### src/rtl/prio_encoder_8to3_sync.sv
// Registered 8-to-3 priority encoder with input synchronizer, optional debounce and valid/ready output.
// Debounce (SETTLE state + stability counter) is built only when PRIO_ENC_DEBOUNCE_EN is defined.
module prio_encoder_8to3_sync #(
   parameter int STABLE_CYCLES = 4,
   parameter int CNT_W         = 8
) (
   input  logic       clk,
   input  logic       rst_n,
   input  logic       EI_n,
   input  logic [7:0] I_n,
   output logic [2:0] code,
   output logic       valid,
   input  logic       ready,
   output logic       GS_n,
   output logic       EO_n
);

   if (STABLE_CYCLES < 1 || STABLE_CYCLES > 255 || CNT_W < 1 ||
       ((STABLE_CYCLES - 1) >> CNT_W) != 0) begin : g_cfg_err
      $error("prio_encoder_8to3_sync: STABLE_CYCLES out of range or CNT_W too narrow");
   end

`ifdef PRIO_ENC_DEBOUNCE_EN
   typedef enum logic [1:0] {IDLE, SETTLE, HOLD, RELEASE} state_t;
   localparam logic [CNT_W-1:0] CNT_LAST = CNT_W'(STABLE_CYCLES - 1);
   logic [CNT_W-1:0] cnt;
   logic [2:0]       cand;
`else
   typedef enum logic [1:0] {IDLE, HOLD, RELEASE} state_t;
`endif

   state_t     state;
   logic [7:0] s1, s2;
   logic       any, en_any;
   logic [2:0] idx;

   // Ascending scan so the highest low bit wins.
   always_comb begin
      any = ~&s2;
      idx = 3'd0;
      for (int i = 0; i < 8; i++)
         if (!s2[i]) idx = 3'(i);
   end

   assign en_any = ~EI_n & any;

   always_ff @(posedge clk) begin
      if (!rst_n) begin
         state <= IDLE;
         s1    <= 8'hFF;
         s2    <= 8'hFF;
         code  <= 3'd0;
         valid <= 1'b0;
         GS_n  <= 1'b1;
         EO_n  <= 1'b1;
`ifdef PRIO_ENC_DEBOUNCE_EN
         cnt   <= '0;
         cand  <= 3'd0;
`endif
      end else begin
         s1   <= I_n;
         s2   <= s1;
         GS_n <= ~(~EI_n & any);
         EO_n <= ~(~EI_n & ~any);
         case (state)
            IDLE: begin
               if (en_any) begin
`ifdef PRIO_ENC_DEBOUNCE_EN
                  state <= SETTLE;
                  cand  <= idx;
                  cnt   <= '0;
`else
                  state <= HOLD;
                  code  <= idx;
                  valid <= 1'b1;
`endif
               end
            end
`ifdef PRIO_ENC_DEBOUNCE_EN
            SETTLE: begin
               // A change of winner takes priority over counter expiry.
               if (!en_any) begin
                  state <= IDLE;
               end else if (idx != cand) begin
                  cand <= idx;
                  cnt  <= '0;
               end else if (cnt == CNT_LAST) begin
                  state <= HOLD;
                  code  <= cand;
                  valid <= 1'b1;
               end else begin
                  cnt <= cnt + 1'b1;
               end
            end
`endif
            HOLD: begin
               if (ready) begin
                  valid <= 1'b0;
                  state <= RELEASE;
               end
            end
            RELEASE: begin
               // Wait for the press to go away so it is reported only once.
               if (!en_any) state <= IDLE;
            end
            default: state <= IDLE;
         endcase
      end
   end

endmodule

### config.mk
export PLATFORM = asap7
export DESIGN_NAME = prio_encoder_8to3_sync
export DESIGN_NICKNAME = d
export VERILOG_FILES = /design/src/rtl/prio_encoder_8to3_sync.sv
export SDC_FILE = /design/constraint.sdc
export NUM_CORES = 1
export LEC_CHECK = 0
export ABC_CLOCK_PERIOD_IN_PS = 170
export BUFFER_PORTS_ARGS = -buffer_cell BUFx2_ASAP7_75t_R
export CORE_AREA = 1 1 5.8 6
export CORNER = BC
export DETAILED_ROUTE_END_ITERATION = 10
export DIE_AREA = 0 0 6.8 7
export GPL_ROUTABILITY_DRIVEN = 0
export PLACE_DENSITY = 0.74
export SLEW_MARGIN = 20
export SYNTH_ARGS = -nofsm -noshare
export SYNTH_HDL_FRONTEND = slang
export SYNTH_SLANG_ARGS = --single-unit
### constraint.sdc
# times in ps, capacitances in fF
create_clock -name clk -period 170 [get_ports clk]
set_input_delay 34 -clock clk [delete_from_list [all_inputs] [get_ports clk]]
set_output_delay 34 -clock clk [all_outputs]
set_load 1 [all_outputs]
==> run_results.csv, run 1 <==
group,metric,value,unit
setup_path,arrival,189,ps
floorplanning,core,23.1,µm²
setup_path,critical_path.cell_chain,"OR4x1 -> OA211x2 -> OR2x2 -> OA211x2",
hold_path,whs_path_depth,2,
setup_path,r2r_start,"s2[4]",
yosys,synthArstFlopShare,0,
yosys,synth_seq_cells,24,
yosys,synth_top_area_frac,0.599,
clocking,clk_path_buf_depth,2,
yosys,synthTopCellsByArea,"DFFHQNx1, NAND2x1, OR2x2",
yosys,synth.net_count,92,
drt,viasPerCell,4.74,
layout,antenna_cells,0,
setup_path,startpoint,"s2[4]",
global_routing,grt_overflow_total,0,
sta,fin_ws,17.5,ps
hold_path,hold_start,"I_n[0]",
status,status,"completed",
sta,finalCritPeriodShare,0.897,
clocking,cts_resized,0,
sta,timing.fmax,6560,MHz
power,irDropWorstVdd,0.00908,V
yosys,yosysMostFrequentCell,"DFFHQNx1",
clocking,cts_setup_buffers,0,
drt,dr.pass1.iters,2,
yosys,netlist_area,11.7,µm²
sta,setup_viol,0,
layout,drive_gt1_frac,0.431,
drt,antenna_left,0,
clocking,tritoncts,"done",
setup_path,crit_required,206,ps
global_routing,grt_start_max_net_pins,14,
sta,fin_crit,153,ps
yosys,yosys_warnings,1,
clocking,hold_buffers,0,
sta,fin_tns_setup,0,ps
floorplanning,start_util,0.506,
placed_design,hpwlAfterDp,119,µm
setup_path,crit_top_cell,"OA211x2",
floorplanning,die_w,6.80,µm
clocking,clock_sinks,24,
floorplanning,die-area,47.6,µm²
setup_path,cpMaxStageDelayCell,"DFFHQNx1",
sta,tightest_slew,48.6,ps
global_routing,grtUsageTotal,0.0433,
clocking,insertion_delay,36,ps
clocking,cts.htree.levels,1,
hold_path,hp-class,"in -> reg",
floorplanning,row_count,18,
setup_path,crit_type,"reg -> reg",
setup_path,critPathMaxStageDelay,48,ps
power,totalPowerFinal,387,µW
yosys,ys_types,16,
drt,vias,654,
setup_path,worst-path-buf-inv,0,
yosys,synth_cells,80,
sta,hold_violations,0,
run,cap_violations,0,
sta,drv_slew,0,
clocking,cts.clk_slew.worst_paths,29,ps
drt,wl_per_cell,1.03,µm
sta,grt_setup_unrepaired,"no",
yosys,synth_common_cells,"DFFHQNx1, INVx1, NAND2x1, OR2x2, OA21x2",
yosys,synthFlopType,"DFFHQNx1",
setup_path,cp-start-kind,"flip-flop",
sta,fin_skew,3.03,ps
floorplanning,chipHeight,7,µm
drt,drtIter0Drc,11,
sta,timing.hold.ws,8.60,ps
global_routing,grt_pass1_vias,668,
drt,drcViolationCount,0,
sta,maxSlewHeadroom,0.848,
clocking,cts_buffers,3,
layout,area_growth,23.3,%
yosys,yosysSeqAreaShare,0.599,
layout,nets,115,
setup_path,ff2ff_path_depth,4,
setup_path,critPathMaxFanout,4,
placed_design,io_buffer_count,17,
clocking,cts-root-buf,"BUFx2",
placed_design,pre_cts_slack,12.7,ps
power,p_leak,0.00863,µW
floorplanning,ios,18,
setup_path,crit_cells,4,
power,power.density,26900,nW/µm²
setup_path,critPathCaptureType,"flip-flop",
setup_path,crit_family,"simple AND/OR/NAND/NOR gates",
drt,routed_wl,142,µm
yosys,synth_top_cell_by_area,"DFFHQNx1",
yosys,avgSynthCellArea,0.146,µm²
global_routing,grt_pass1_wl,247,µm
worst reg2reg max path: stages, from the launching register on:
cell,delay (ps)
DFFHQNx1,48
OR4x1,35
OA211x2,28
OR2x2,18
OA211x2,24
worst paths after layout:
path                   to  slack [ps]
hold reg to reg     s2[3]          30
setup / recovery  code[2]          17
setup reg to reg  code[2]          17
hold / removal      s1[0]           9
sequential cells by signal (all words and copies together) (netlist names):
signal	cells
s1	8
s2	8
code	3
state	2
EO_n	1
GS_n	1
valid	1
cells by family (layout without fill, tap and decap cells):
group           after synthesis  count (layout)  synth area share
flops                        24              24             0.599
buf+inv                      13              35            0.0512
simple gates                 31              31             0.237
compound gates               12              12             0.112
through the flow:
stage	std cells	utilization	instance area [µm²]
after floorplan	80	-	11.7
after global routing	138	0.624	14.4
final	138	0.624	14.4
after global placement	134	0.609	14.1
after CTS	138	0.624	14.4
after detailed placement	134	0.609	14.1
final cells by class:
cell class / count / area, µm²
clock buffers: 4 / 0.335
fillers: 128 / 8.69
inverters: 12 / 0.525
multi-input cells: 43 / 4.08
flip-flops and latches: 24 / 7.00
well taps: 36 / 1.05
repair buffers: 19 / 1.41
placed cells by master (no fill, tap or decap):
cell / n
AO221x1: 1
BUFx2: 20
NAND2x1: 10
OA211x2: 3
OR4x1: 2
AO21x1: 1
OR2x2: 10
OR4x2: 1
OA21x2: 6
BUFx4f: 1
DFFHQNx1: 24
AND3x1: 2
BUFx3: 2
AND2x2: 1
INVx1: 12
AOI21x1: 1
OR3x1: 2
NOR2x1: 3
report_power, final:
| group | total, µW | switching (µW) | internal [µW] |
|---|---|---|---|
| combinational | 54.5 | 22.8 | 31.7 |
| clock | 101 | 62.8 | 38.3 |
| sequential | 232 | 6.57 | 225 |
| total | 387 | 92.2 | 295 |
metal layers:
metal,vias to the layer above,global-route usage,wire [µm]
M7,-,0,0
M6,0,0,0
M5,0,0.0275,7
M4,8,0.0297,18
M3,30,0.0826,69
M2,319,0.0746,47
M1,297,-,-
(Power assumes the default switching activity.)
==> run 2, diff against run 1 <==
- SETUP_SLACK_MARGIN: unset -> 30.0
- SLEW_MARGIN: 20 -> unset
==> run 2 against run 1 <==
Net effect: first-iteration DRC count down 18%; die area unchanged; via count up 5.5%; highest routed layer unchanged.
==> run_results.csv, run 2 (synthesis gave the netlist of run 1 again) <==
group,metric,value,unit
status,status,"completed",
global_routing,grtUsageTotal,0.0458,
drt,wl_per_cell,1.04,µm
sta,grt_setup_unrepaired,"yes",
sta,fin_crit,143,ps
sta,timing.fmax,6970,MHz
setup_path,crit_family,"compound AO/OA/AOI/OAI gates",
power,p_leak,0.00926,µW
sta,fin_tns_setup,0,ps
setup_path,cp-start-kind,"flip-flop",
layout,drive_gt1_frac,0.477,
drt,antenna_left,0,
clocking,cts_resized,0,
global_routing,grt_overflow_total,0,
clocking,cts-root-buf,"BUFx2",
sta,maxSlewHeadroom,0.843,
setup_path,ff2ff_setup_slack,27,ps
setup_path,r2r_start,"s2[7]",
drt,viasPerCell,4.76,
power,irDropWorstVdd,0.00917,V
run,cap_violations,0,
clocking,tritoncts,"done",
sta,setup_viol,0,
setup_path,crit_type,"reg -> reg",
layout,postLayoutCoreUtil,0.651,
sta,tightest_slew,50.2,ps
power,totalPowerFinal,385,µW
clocking,insertion_delay,36,ps
clocking,clk_path_buf_depth,2,
layout,final_common_cell,"DFFHQNx1",
clocking,clock_sinks,24,
hold_path,min_to,"s1[4]",
layout,reg.largest.list,"s1 x8, s2 x8, code x3",
setup_path,arrival,183,ps
hold_path,hold_start,"I_n[4]",
layout,area_growth,28.7,%
drt,drcViolationCount,0,
global_routing,grt_start_max_net_pins,15,
clocking,cts.clk_slew.worst_paths,31,ps
sta,drv_slew,0,
clocking,cts.htree.levels,1,
sta,finalCritPeriodShare,0.844,
global_routing,grt_pass1_vias,720,
floorplanning,core,23.1,µm²
layout,nets,122,
setup_path,regToRegEndpoint,"code[1]",
hold_path,hp-class,"in -> reg",
layout,layout.cells.non_filler,145,
floorplanning,row_count,18,
sta,timing.hold.ws,8.10,ps
setup_path,crit_required,209,ps
placed_design,hpwlAfterDp,119,µm
drt,dr.pass1.iters,2,
floorplanning,die-area,47.6,µm²
placed_design,dp.cells,134,
setup_path,crit_top_cell,"OA211x2",
sta,hold_violations,0,
drt,vias,690,
drt,routed_wl,151,µm
setup_path,critPathMaxStageDelay,42,ps
layout,layout_common_cells,"DFFHQNx1, BUFx2, INVx1",
hold_path,whs_path_depth,2,
setup_path,critical_path.cell_chain,"OR4x1 -> OA211x2 -> OR2x2 -> OA211x2",
setup_path,critPathMaxFanout,4,
global_routing,grt_pass1_wl,265,µm
setup_path,ff2ff_path_depth,4,
power,power.density,25600,nW/µm²
setup_path,worst-path-buf-inv,0,
setup_path,critPathCaptureType,"flip-flop",
floorplanning,die_w,6.80,µm
sta,fin_skew,3.34,ps
setup_path,cpMaxStageDelayCell,"DFFHQNx1",
floorplanning,start_util,0.506,
floorplanning,ios,18,
floorplanning,chipHeight,7,µm
drt,drtIter0Drc,9,
setup_path,crit_cells,4,
clocking,cts_buffers,3,
layout,antenna_cells,0,
placed_design,io_buffer_count,17,
==> run 2: where the power goes <==
group          internal (µW)  switching [µW]  total, µW
Combinational           35.7            25.2       60.9
Clock                   27.6            65.9       93.5
Sequential               225            5.81        231
==> run 2: metrics by stage <==
step | instance area, µm² | worst slack [ps]
after floorplan | 11.7 | 18.5
after global placement | 14.1 | 15.8
after detailed placement | 14.1 | 14.1
after CTS | 14.9 | 26.3
after global routing | 15.0 | 21.7
final | 15.0 | 26.6
==> run 2: how the worst max path moves through the flow <==
stage               start      end  slack [ps]
global placement    s2[4]  code[1]          16
global route        s2[5]  code[1]          22
floorplan           s2[6]  code[1]          19
detailed placement  s2[4]  code[1]          14
CTS                 s2[7]  code[1]          26
finish              s2[7]  code[1]          27
==> run 2: cell type report <==
class / instances / area [µm²]
Fill cell: 139 / 8.06
Sequential cell: 24 / 7.00
Multi-Input combinational cell: 43 / 4.14
Timing Repair Buffer: 26 / 2.03
Tap cell: 36 / 1.05
Inverter: 12 / 0.525
Clock buffer: 3 / 0.219
Clock inverter: 1 / 0.0729
==> run 2: layer usage <==
metal,up-vias,global-route usage,wire length (µm)
M1,311,-,-
M2,347,0.0737,51
M3,24,0.0978,79
M4,8,0.0288,14
M5,0,0.0230,6
M6,0,0,0
M7,-,0,0
==> run 2: repair_timing <==
| action | in CTS | in global routing |
|---|---|---|
| hold buffers | 0 | 0 |
| setup endpoints to repair | 3 | 4 |
| setup buffers | 5 | 2 |
| gates cloned | 0 | 0 |
| endpoints found under the hold margin | 0 | 0 |
==> run 3, diff against run 2 <==
- ABC_CLOCK_PERIOD_IN_PS: 170 -> 130
- CORE_AREA: 1 1 5.8 6 -> 1 1 6.1 6.3
- DIE_AREA: 0 0 6.8 7 -> 0 0 7.1 7.3
- PLACE_DENSITY: 0.74 -> 0.69
- clock period: 170 -> 130 ps (I/O delays scaled with it)
==> run 3 against run 2 <==
Net effect: the run now ends with negative setup slack unresolved; cell count is 11% higher; global-route usage down 0.25 points; die area up 8.9%; maximum frequency up 0.11%; setup slack lost 40 ps; critical path type unchanged; largest cell class unchanged.
==> run_results.csv, run 3 (synthesis gave the netlist of run 1 again) <==
group,metric,value,unit
status,status,"finished with violations",
status,violations,"negative setup slack",
placed_design,dp.cells,142,
layout,antenna_cells,0,
setup_path,regToRegEndpoint,"code[2]",
drt,m2_length,58,µm
global_routing,grt_pass1_wl,275,µm
power,power.density,32800,nW/µm²
hold_path,hp-class,"in -> reg",
hold_path,whs_path_depth,2,
floorplanning,chipHeight,7.30,µm
drt,vias,747,
floorplanning,start_util,0.453,
drt,dr_wl_m4,12,µm
drt,drcViolationCount,0,
setup_path,critPathCaptureType,"flip-flop",
sta,maxSlewHeadroom,0.846,
drt,antenna_left,0,
sta,fin_skew,2.95,ps
layout,area_growth,39.9,%
floorplanning,die_w,7.10,µm
floorplanning,row_count,19,
setup_path,cp-start-kind,"flip-flop",
sta,fin_crit,143,ps
floorplanning,core,25.8,µm²
setup_path,critPathMaxStageDelay,44,ps
setup_path,arrival,179,ps
layout,layout_common_cells,"DFFHQNx1, BUFx3, BUFx2",
power,p_leak,0.0103,µW
clocking,clock_sinks,24,
sta,tightest_slew,49.4,ps
drt,dr.pass1.iters,2,
placed_design,io_buffer_count,17,
layout,reg.largest.list,"s1 x8, s2 x8, code x3",
setup_path,r2r_start,"s2[7]",
floorplanning,die-area,51.8,µm²
hold_path,hold_start,"I_n[1]",
clocking,tritoncts,"done",
layout,final_common_cell,"DFFHQNx1",
setup_path,crit_required,166,ps
run,cap_violations,0,
clocking,insertion_delay,36,ps
setup_path,cpMaxStageDelayCell,"DFFHQNx1",
drt,dr.max_layer_used,"M5",
placed_design,hpwlAfterDp,130,µm
setup_path,ff2ff_setup_slack,-13,ps
sta,grt_setup_unrepaired,"yes",
drt,drtIter0Drc,5,
sta,finalCritPeriodShare,1.10,
floorplanning,ios,18,
clocking,cts.htree.levels,1,
drt,viasPerCell,4.64,
clocking,cts.clk_slew.worst_paths,28,ps
setup_path,ff2ff_path_depth,4,
drt,wl_m3,92,µm
sta,fin_ws,-13.3,ps
power,totalPowerFinal,536,µW
setup_path,critical_path.cell_chain,"OR4x1 -> OA211x2 -> OR2x2 -> OA211x2",
setup_path,crit_type,"reg -> reg",
placed_design,pre_cts_slack,-21.1,ps
global_routing,grtUsageTotal,0.0433,
global_routing,grt_pass1_vias,765,
clocking,cts_buffers,3,
sta,timing.fmax,6980,MHz
sta,fin_tns_setup,-41.5,ps
setup_path,critPathMaxFanout,3,
layout,nets,136,
sta,hold_violations,0,
hold_path,min_to,"s1[1]",
setup_path,crit_top_cell,"OA211x2",
clocking,cts-root-buf,"BUFx2",
global_routing,grt_overflow_total,0,
power,irDropWorstVdd,0.0123,V
global_routing,grt_start_max_net_pins,14,
sta,setup_viol,6,
sta,drv_slew,0,
clocking,clk_path_buf_depth,2,
sta,timing.hold.ws,1.86,ps
drt,wl_per_cell,1.05,µm
drt,routed_wl,169,µm
layout,drive_gt1_frac,0.537,
layout,layout.cells.non_filler,161,
run 3: repair_timing:
| item | 4_1_cts | 5_1_grt |
|---|---|---|
| setup buffers | 5 | 3 |
| hold buffers | 0 | 7 |
| gates cloned | 0 | 0 |
| hold endpoints to repair | 0 | 7 |
| pin swaps | 7 | 5 |
| gates resized for setup | 6 | 0 |
| endpoints found under the setup margin | 14 | 14 |
run 3: final cells by class:
type / instances / area [µm²]
multi-input cells: 43 / 4.14
fillers: 156 / 9.42
well taps: 38 / 1.11
flip-flops and latches: 24 / 7.00
inverters: 12 / 0.525
clock buffers: 4 / 0.335
repair buffers: 40 / 3.24
run 3: worst max-delay path by stage:
stage | from | end | slack, ps | cells past startpoint
6_report | s2[7] | code[2] | -13 | 4
3_5_place_dp | s2[7] | code[2] | -21 | 4
4_1_cts | s2[6] | code[2] | -13 | 4
3_3_place_gp | s2[7] | code[1] | -20 | 4
2_1_floorplan | s2[6] | code[1] | -21 | 4
5_1_grt | s2[7] | code[2] | -17 | 4
run 3: layer usage:
layer,GRT usage,vias up
M6,0,0
M2,0.0687,376
M4,0.0244,9
M7,0,-
M3,0.0963,23
M5,0.0222,0
M1,-,339
run 3: per-stage QoR:
step                 util  cell area, µm²
detailed placement  0.571            14.7
global placement    0.571            14.7
floorplan               -            11.7
CTS                 0.604            15.6
finish              0.634            16.3
global route        0.634            16.3
run 3: worst max-delay path, delay by kind of cell, from the launching register on:
kind             cells  cell delay [ps]
AO/OA/AOI/OAI        2               50
flip-flops           1               44
AND/OR/NAND/NOR      2               49
run 3: power by group:
part           total, µW  internal (µW)  switching, µW  leakage, µW
registers            302            294           7.75      0.00340
clock network        132           50.0           81.8     0.000217
logic                102           65.1           37.4      0.00668
